[src/rtl/ssd_bcd_display.sv]
// ssd_bcd_display: sequential shift-and-add-3 binary-to-BCD converter driving DIGITS active-low 7-segment displays.
// Define SSD_LEADING_ZERO_BLANK_EN to blank leading zero digits (digit 0 is always shown).
module ssd_bcd_display #(
    parameter int unsigned BIN_W  = 24,
    parameter int unsigned DIGITS = 4
) (
    input  logic                clk,
    input  logic                rst,
    input  logic                in_valid,
    input  logic [BIN_W-1:0]    bin_in,
    output logic                in_ready,
    output logic [7*DIGITS-1:0] hex_out,
    output logic                done,
    output logic                overflow
);
    localparam int unsigned BCD_W = 4 * DIGITS;
    localparam int unsigned CNT_W = $clog2(BIN_W + 1);
    localparam logic [CNT_W-1:0] LAST_SHIFT = CNT_W'(BIN_W - 1);
    localparam logic [6:0] SEG_DASH  = 7'b0111111;
    localparam logic [6:0] SEG_BLANK = 7'b1111111;

    typedef enum logic [1:0] {IDLE, SHIFT, DONE} state_t;

    state_t               state, state_next;
    logic [BIN_W-1:0]     bin_sr;
    logic [BCD_W-1:0]     bcd, bcd_adj;
    logic                 ovf_acc;
    logic [CNT_W-1:0]     cnt;
    logic [7*DIGITS-1:0]  seg_next;
    logic [3:0]           nib;
`ifdef SSD_LEADING_ZERO_BLANK_EN
    logic                 lead;
`endif

    function automatic logic [6:0] seg7(input logic [3:0] n);
        case (n)
            4'd0:    seg7 = 7'b1000000;
            4'd1:    seg7 = 7'b1111001;
            4'd2:    seg7 = 7'b0100100;
            4'd3:    seg7 = 7'b0110000;
            4'd4:    seg7 = 7'b0011001;
            4'd5:    seg7 = 7'b0010010;
            4'd6:    seg7 = 7'b0000010;
            4'd7:    seg7 = 7'b1111000;
            4'd8:    seg7 = 7'b0000000;
            4'd9:    seg7 = 7'b0010000;
            default: seg7 = SEG_BLANK;
        endcase
    endfunction

    assign in_ready = (state == IDLE);

    always_ff @(posedge clk) begin
        if (rst) state <= IDLE;
        else     state <= state_next;
    end

    always_comb begin
        state_next = state;
        case (state)
            IDLE:    if (in_valid) state_next = SHIFT;
            SHIFT:   if (cnt == LAST_SHIFT) state_next = DONE;
            DONE:    state_next = IDLE;
            default: state_next = IDLE;
        endcase
    end

    always_comb begin
        bcd_adj = bcd;
        for (int unsigned i = 0; i < DIGITS; i++) begin
            if (bcd[4*i +: 4] >= 4'd5) bcd_adj[4*i +: 4] = bcd[4*i +: 4] + 4'd3;
        end
    end

    // Walk digits from the most significant down so leading zeros can be tracked in one pass.
    always_comb begin
        seg_next = '1;
        nib      = '0;
`ifdef SSD_LEADING_ZERO_BLANK_EN
        lead     = 1'b1;
`endif
        for (int unsigned j = 0; j < DIGITS; j++) begin
            nib = bcd[4*(DIGITS-1-j) +: 4];
            if (ovf_acc) begin
                seg_next[7*(DIGITS-1-j) +: 7] = SEG_DASH;
`ifdef SSD_LEADING_ZERO_BLANK_EN
            end else if (lead && nib == 4'd0 && j != DIGITS - 1) begin
                seg_next[7*(DIGITS-1-j) +: 7] = SEG_BLANK;
            end else begin
                lead = 1'b0;
                seg_next[7*(DIGITS-1-j) +: 7] = seg7(nib);
`else
            end else begin
                seg_next[7*(DIGITS-1-j) +: 7] = seg7(nib);
`endif
            end
        end
    end

    always_ff @(posedge clk) begin
        if (rst) begin
            bin_sr   <= '0;
            bcd      <= '0;
            ovf_acc  <= 1'b0;
            cnt      <= '0;
            hex_out  <= '1;
            done     <= 1'b0;
            overflow <= 1'b0;
        end else begin
            done <= 1'b0;
            case (state)
                IDLE: begin
                    if (in_valid) begin
                        bin_sr  <= bin_in;
                        bcd     <= '0;
                        ovf_acc <= 1'b0;
                        cnt     <= '0;
                    end
                end
                SHIFT: begin
                    {bcd, bin_sr} <= {bcd_adj[BCD_W-2:0], bin_sr, 1'b0};
                    ovf_acc       <= ovf_acc | bcd_adj[BCD_W-1];
                    cnt           <= cnt + CNT_W'(1);
                end
                DONE: begin
                    hex_out  <= seg_next;
                    overflow <= ovf_acc;
                    done     <= 1'b1;
                end
                default: ;
            endcase
        end
    end
endmodule

[config.mk]
export PLATFORM = ihp-sg13g2
export DESIGN_NAME = ssd_bcd_display
export DESIGN_NICKNAME = d
export VERILOG_FILES = /design/src/rtl/ssd_bcd_display.sv
export SDC_FILE = /design/constraint.sdc
export NUM_CORES = 1
export LEC_CHECK = 0
export BUFFER_PORTS_ARGS = -buffer_cell sg13g2_buf_2
export CELL_PAD_IN_SITES_DETAIL_PLACEMENT = 2
export CELL_PAD_IN_SITES_GLOBAL_PLACEMENT = 2
export CORE_MARGIN = 30
export CORE_UTILIZATION = 43
export DETAILED_ROUTE_END_ITERATION = 8
export PLACE_DENSITY = 0.94
export REMOVE_ABC_BUFFERS = 1
export SKIP_CTS_REPAIR_TIMING = 1
export SLEW_MARGIN = 20
export SYNTH_ARGS = -nofsm -noshare
export SYNTH_HDL_FRONTEND = slang
export SYNTH_SLANG_ARGS = --single-unit
[constraint.sdc]
create_clock -name clk -period 2.3 [get_ports clk]
set_clock_uncertainty 0.2 [all_clocks]
set_input_delay 0.46 -clock clk [delete_from_list [all_inputs] [get_ports clk]]
set_output_delay 0.46 -clock clk [all_outputs]
set_load 0.02 [all_outputs]
==> out/results.ini, run 1 <==
[outcome]
status=complete, but fails checks
failed_checks=max-fanout violations

[routing]
drt-initial-drc-count=176
wl_per_cell_um=27.9
drc_errors=0
wl_um=21100
num_vias=4363
first_pass_iters=4
ant_nets=0
vias_per_cell=5.78

[clock_network]
h-tree-depth=4
cts.sinks=106
insertion_delay_ns=0.30
cts_root_buffer=buf_8
cts_inserted_buffers=17
clock_tree.buffer_depth=2
tritoncts=done
clkTransAtPathRegs_ns=0.03

[finish]
mostFrequentLayoutCells=106 x dfrbpq_1, 106 x tiehi, 77 x nand2_1, 74 x nor2_1, 58 x buf_2
drive_above_1_share_pct=11.3
area_growth_pct=18.0
final_area_sq_um=11500
diodes=0
nNetsFinal=778

[global_routing]
grt_start_max_net_pins=17
grt_pass1_wl_um=33500
grt_pass1_vias=4765
grt_usage_pct=6.46
antenna_found_initial=0
grt_overflow_total=0

[yosys]
synth_flop_cell=dfrbpq_1
synth_seq_cells=106
netlist.area_leader.share_pct=53.1
ys_seq_area_share_pct=53.1
ys_types=37
yosysWarnings=1
synth_area_leaders=dfrbpq_1 53%, nand2_1 5.7%, nor2_1 5.5%, mux2_1 4.5%, nand3_1 3.7%
yosys.area.top_type=dfrbpq_1
synth_area_per_cell_sq_um=16.8
syn_inst=581
synthesis.area_sq_um=9780

[placement]
io_buffer_count=57
hpwl_um=15400
place_area_sq_um=10800
place.gp.congestion=0.509

[power]
p_leak_nw=705
peakVddDrop_v=0.0101
total_power_mw=4.25
powerDensity_nw_per_um2=368

[sta]
fmax_mhz=538
period_needed_ns=1.86
slew_viol_final=0
relSlewSlack_pct=80.1
fanout_violations=1
fin_crit_sh_pct=80.8
finalSetupViolCount=0
setup-tns-final_ns=0
hold_ws_ns=0.104
tightest_slew_ns=0.498
final-hold-violation-count=0
rsz0062_at_grt=no

[critical_path]
reg2reg_slack_ns=0.44
setup.worst_path.class=flip-flop to flip-flop
arrival_ns=1.84
end_kind=flip-flop
worstPathRequired_ns=2.28
cp_max_fo=8
critPathLaunchType=flip-flop

[die]
die_h_um=211
nWellTaps=0
start_util_pct=44.2
row_count=39
pin_count=58
die_w_um=211
core_sq_um=22100
dieArea_sq_um=44400

[worst_hold_path]
hold_path_class=flip-flop to flip-flop

[flow_run]
maxCapViolations=0

worst max-delay path, stage by stage (launching register included):
cell and delay [ns]:
dfrbpq_1 0.27, nor2_2 0.13, or2_1 0.23, buf_2 0.17
a221oi_1 0.31, buf_1 0.20, nor2b_1 0.06, a21oi_1 0.09
o21ai_1 0.08
per-stage QoR:
step	cells	setup slack, ns	utilization [%]
after floorplan	636	0.267	-
after global placement	732	0.328	48.6
after detailed placement	732	0.217	48.6
after CTS	755	0.466	52.1
after global routing	755	0.302	52.1
final	755	0.442	52.1
cell families (layout without fill, tap and decap cells):
group	count (synthesis)	in the layout	synth area share, %
AND/OR/NAND/NOR	289	289	25.1
flip-flops	106	106	53.1
AO/OA/AOI/OAI	87	87	8.99
buffers and inverters	63	132	6.70
multiplexers	24	24	4.45
XOR/XNOR	11	11	1.63
other	1	106	0.0742
power by group:
part	total, mW	internal [mW]	switching (mW)
clock network	1.59	1.05	0.538
registers	2.48	2.46	0.0169
logic	0.184	0.0696	0.114
total	4.25	3.58	0.669
worst paths after layout:
| check | depth (start not counted) | startpoint | end |
|---|---|---|---|
| max reg2reg | 8 | state[0]$_SDFFE_PP0P_ | flip-flop |
| min reg2reg | 2 | flip-flop | hex_out[25]$_SDFFE_PP1P_ |
| max | 8 | state[0]$_SDFFE_PP0P_ | flip-flop |
| min | 2 | flip-flop | hex_out[25]$_SDFFE_PP1P_ |
synth_stat cells, types with 10 or more instances:
library cell / number
a21oi_1: 28
nand2_1: 77
dfrbpq_1: 106
and2_1: 10
nor2_1: 74
inv_1: 12
nand3_1: 40
buf_1: 22
mux2_1: 24
buf_2: 15
or2_1: 12
nor3_1: 29
a22oi_1: 11
o21ai_1: 33
layer usage:
metal	track usage [%]	vias up	wire length, um
Metal3	8.91	38	8130
Metal2	17.9	2042	12800
Metal4	0	0	203
Metal1	-	2283	-
Metal5	0	-	0
final cells by class:
cell class	count	area [sq um]
Clock buffer	17	749
Clock inverter	6	32.7
Fill cell	1407	10600
Inverter	13	72.6
Multi-Input combinational cell	411	3930
Sequential cell	106	5190
Tie cell	106	769
Timing Repair Buffer	96	802
Power figures use the tool's default switching activity.
==> run 2: changes to the inputs <==
- CORE_UTILIZATION: 43 -> 40
- PLACE_DENSITY: 0.94 -> 0.89
- clock period: 2.3 -> 1.8 ns (I/O delays scaled with it)
==> out/results.ini, run 2 (synthesis results as in run 1) <==
[outcome]
status=complete, but fails checks
failed_checks=max-fanout violations

[clock_network]
cts.sinks=106
h-tree-depth=4
cts_root_buffer=buf_8
insertion_delay_ns=0.31
cts_inserted_buffers=17
clkTransAtPathRegs_ns=0.03
clock_tree.buffer_depth=2
tritoncts=done

[global_routing]
grt_overflow_total=0
grt_pass1_vias=4691
grt_start_max_net_pins=17
antenna_found_initial=0
grt_usage_pct=5.73
grt_pass1_wl_um=31600

[finish]
nNetsFinal=789
mostFrequentLayoutCells=106 x dfrbpq_1, 106 x tiehi, 77 x nand2_1, 74 x nor2_1, 61 x buf_2
drive_above_1_share_pct=11.6
final_area_sq_um=11600
area_growth_pct=19.0
n_fill_cell=1561
final_cells=766
fin_util_pct=48.1
diodes=0

[routing]
ant_nets=0
first_pass_iters=4
drt-initial-drc-count=175
num_vias=4339
drc_errors=0
wl_per_cell_um=26.1
vias_per_cell=5.66
wl_um=20000

[power]
total_power_mw=5.42
powerDensity_nw_per_um2=466
peakVddDrop_v=0.00580
p_leak_nw=827

[die]
nWellTaps=0
die_w_um=216
core_sq_um=24200
dieArea_sq_um=46800
start_util_pct=40.5
pin_count=58
row_count=41
die_h_um=216

[flow_run]
maxCapViolations=0

[placement]
hpwl_um=15700
place_area_sq_um=10800
io_buffer_count=57
pre_cts_slack_ns=0.0158
dp.cells=743
place.gp.congestion=0.508

[critical_path]
setup.worst_path.class=flip-flop to flip-flop
worstPathRequired_ns=1.77
path_depth=7
ff2ff_path_depth=7
cp_slowest_cell=dfrbpq_1
end_kind=flip-flop
crit_path_max_incr_delay_ns=0.28
cp_max_fo=8
crit_family=simple AND/OR/NAND/NOR gates
cpMostUsedCell=or2_1
worst-path-buf-inv=1
arrival_ns=1.65
cp_cell_sequence=nor2_2 -> or2_1 -> buf_1 -> and2_1 -> or2_1 -> o21ai_1 -> nand3_1
critPathLaunchType=flip-flop

[sta]
setup-tns-final_ns=0
finalSetupViolCount=0
fin_ws_ns=0.122
period_needed_ns=1.68
hold_ws_ns=0.0887
fin_crit_sh_pct=93.2
slew_viol_final=0
tightest_slew_ns=0.425
final-hold-violation-count=0
rsz0062_at_grt=no
relSlewSlack_pct=83.0
fmax_mhz=596
fanout_violations=1

[worst_hold_path]
hold_path_class=input port to flip-flop
whs_path_depth=3

-- run 2: report_power, final --
part           switching [mW]  internal [mW]  total, mW
registers              0.0208           3.15       3.17
clock network           0.681           1.34       2.02
logic                   0.140         0.0911      0.231
total                   0.842           4.58       5.42
-- run 2: metal layers --
metal   wire length [um]  GRT usage, %  vias up
Metal5                 0             0        -
Metal4               283        0.0459        0
Metal3              7800          8.05       50
Metal2             11900          15.6     1975
Metal1                 -             -     2314
-- run 2: path summary, 6_finish.rpt --
check             slack, ns             startpoint                      to
hold / removal         0.09              bin_in[0]  bin_sr[0]$_SDFFE_PP0P_
hold reg to reg        0.10  overflow$_SDFFE_PP0P_   overflow$_SDFFE_PP0P_
setup / recovery       0.12  state[0]$_SDFFE_PP0P_               flip-flop
setup reg to reg       0.12  state[0]$_SDFFE_PP0P_               flip-flop
-- run 2: tightest hold or removal path, delay by kind of cell --
family | cells | cell delay, ns
AO/OA/AOI/OAI | 1 | 0.07
AND/OR/NAND/NOR | 1 | 0.05
buffers and inverters | 1 | 0.06
-- run 2: area by class of cell --
type | count | area (sq um) | share of cell area, %
inverters | 13 | 72.6 | 0.624
flip-flops and latches | 106 | 5190 | 44.6
tie cells | 106 | 769 | 6.61
clock buffers | 17 | 749 | 6.44
multi-input cells | 411 | 3930 | 33.8
clock inverters | 6 | 32.7 | 0.281
repair buffers | 107 | 887 | 7.63
==> run 3: changes to the inputs <==
- CORE_MARGIN: 30 -> not set
- CORE_UTILIZATION: 40 -> 43
- PLACE_DENSITY: 0.89 -> 0.94
- SETUP_SLACK_MARGIN: not set -> 0.05
- clock period: 1.8 -> 2 ns (I/O delays scaled with it)
==> out/results.ini, run 3 (synthesis results as in run 1) <==
[outcome]
status=complete, but fails checks
failed_checks=max-fanout violations

[global_routing]
grt_start_max_net_pins=17
grt_use_metal3_pct=10.8
grt_overflow_total=0
grt_usage_pct=8.04
grt_pass1_vias=4789
use_metal4_pct=0.0130
antenna_found_initial=0
grt.busiest_layer=Metal2
metal2_usage_pct=22.7
grt_pass1_wl_um=31700

[die]
core_sq_um=22100
row_count=39
die_h_um=186
start_util_pct=44.2
pin_count=58
die_w_um=186
nWellTaps=0
dieArea_sq_um=34500

[flow_run]
maxCapViolations=0

[sta]
fin_ws_ns=0.179
fanout_violations=1
rsz0062_at_grt=no
fin_crit_sh_pct=91.0
period_needed_ns=1.82
relSlewSlack_pct=83.9
fmax_mhz=549
tightest_slew_ns=0.403
finalSetupViolCount=0
final-hold-violation-count=0
slew_viol_final=0

[routing]
route.metal4.wl_um=372
metal3WireLength_um=7500
num_vias=4367
ant_nets=0
drc_errors=0
first_pass_iters=4
wl_um=19700
drt-initial-drc-count=220
wl_per_cell_um=25.9
vias_per_cell=5.73
wl_metal2_um=11800

[placement]
hpwl_um=15000
pre_cts_slack_ns=0.0401
dp.cells=739
io_buffer_count=57
place_area_sq_um=10800
place.gp.congestion=0.489

[critical_path]
cp-startpoint=state[1]$_SDFFE_PP0P_
critPathLaunchType=flip-flop
setup.worst_path.class=flip-flop to flip-flop
cpMostUsedCell=buf_1
reg2reg_slack_ns=0.18
arrival_ns=1.79
cp_cell_sequence=buf_1 -> or2_2 -> buf_1 -> a22oi_1 -> xnor2_1 -> nand2_1 -> a21oi_1
ff2ff_path_depth=7
crit_path_max_incr_delay_ns=0.31
worstPathRequired_ns=1.96
end_kind=flip-flop
cp_slowest_cell=a22oi_1
timing.rr.start=state[1]$_SDFFE_PP0P_
cp_max_fo=8

[clock_network]
cts_root_buffer=buf_8
tritoncts=done
cts_inserted_buffers=17
cts.sinks=106
clkTransAtPathRegs_ns=0.03
insertion_delay_ns=0.31
clock_tree.buffer_depth=2
h-tree-depth=4

[power]
p_leak_nw=698
seqPwrFrac_pct=58.4
p_sw_uw=760
peakVddDrop_v=0.00638
switching_share_pct=15.6
p_comb_share_pct=4.3
p_clk_share_pct=37.3
powerDensity_nw_per_um2=421
p_int_mw=4.12

[finish]
diodes=0
fin_util_pct=52.4
final_area_sq_um=11600
area_growth_pct=18.6
final_cells=762
nNetsFinal=785
drive_above_1_share_pct=11.3
mostFrequentLayoutCells=106 x dfrbpq_1, 106 x tiehi, 77 x nand2_1, 74 x nor2_1, 58 x buf_2

[worst_hold_path]
hold_path_class=flip-flop to flip-flop

run 3: worst min path at each step:
stage	from	to	slack (ns)	cells past startpoint
2_1_floorplan	bin_sr[0]$_SDFFE_PP0P_	bin_sr[0]$_SDFFE_PP0P_	0.07	2
3_3_place_gp	flip-flop	hex_out[22]$_SDFFE_PP1P_	0.09	2
3_5_place_dp	overflow$_SDFFE_PP0P_	overflow$_SDFFE_PP0P_	0.09	2
4_1_cts	flip-flop	hex_out[24]$_SDFFE_PP1P_	0.10	2
5_1_grt	flip-flop	hex_out[12]$_SDFFE_PP1P_	0.12	2
6_report	flip-flop	hex_out[24]$_SDFFE_PP1P_	0.10	2
run 3: layout make-up:
cell class                      count  area [sq um]
Inverter                           13          72.6
Multi-Input combinational cell    411          3930
Clock buffer                       17           749
Clock inverter                      6          32.7
Sequential cell                   106          5190
Timing Repair Buffer              103           853
Fill cell                        1429         10600
Tie cell                          106           769
run 3: layer usage:
metal | up-vias | share of wire, %
Metal4 | 2 | 1.9
Metal1 | 2293 | -
Metal5 | - | 0.066
Metal2 | 2014 | 60
Metal3 | 58 | 38
run 3: stage by stage:
| stage | hold WS, ns | total power, mW | TNS (ns) |
|---|---|---|---|
| final | 0.102 | 4.88 | 0 |
| after global routing | 0.120 | 5.04 | 0 |
| after CTS | 0.103 | 4.92 | 0 |
| after detailed placement | 0.0942 | 3.08 | 0 |
| after global placement | 0.0884 | 3.07 | 0 |
| after floorplan | 0.0661 | 3.00 | -0.0238 |
run 3: power groups by stage:
stage	Combinational, mW	Clock (mW)	Sequential, mW
2_1_floorplan	0.129	0	2.87
3_3_place_gp	0.193	0	2.87
3_5_place_dp	0.205	0	2.88
4_1_cts	0.207	1.86	2.85
5_1_grt	0.238	1.95	2.85
6_report	0.212	1.82	2.85
run 3: critical path: cells and delay by family (launching register included):
kind            cells  cell delay [ns]
compound gates      2             0.43
simple gates        2             0.32
buf+inv             2             0.31
flops               1             0.24
xor+xnor            1             0.17
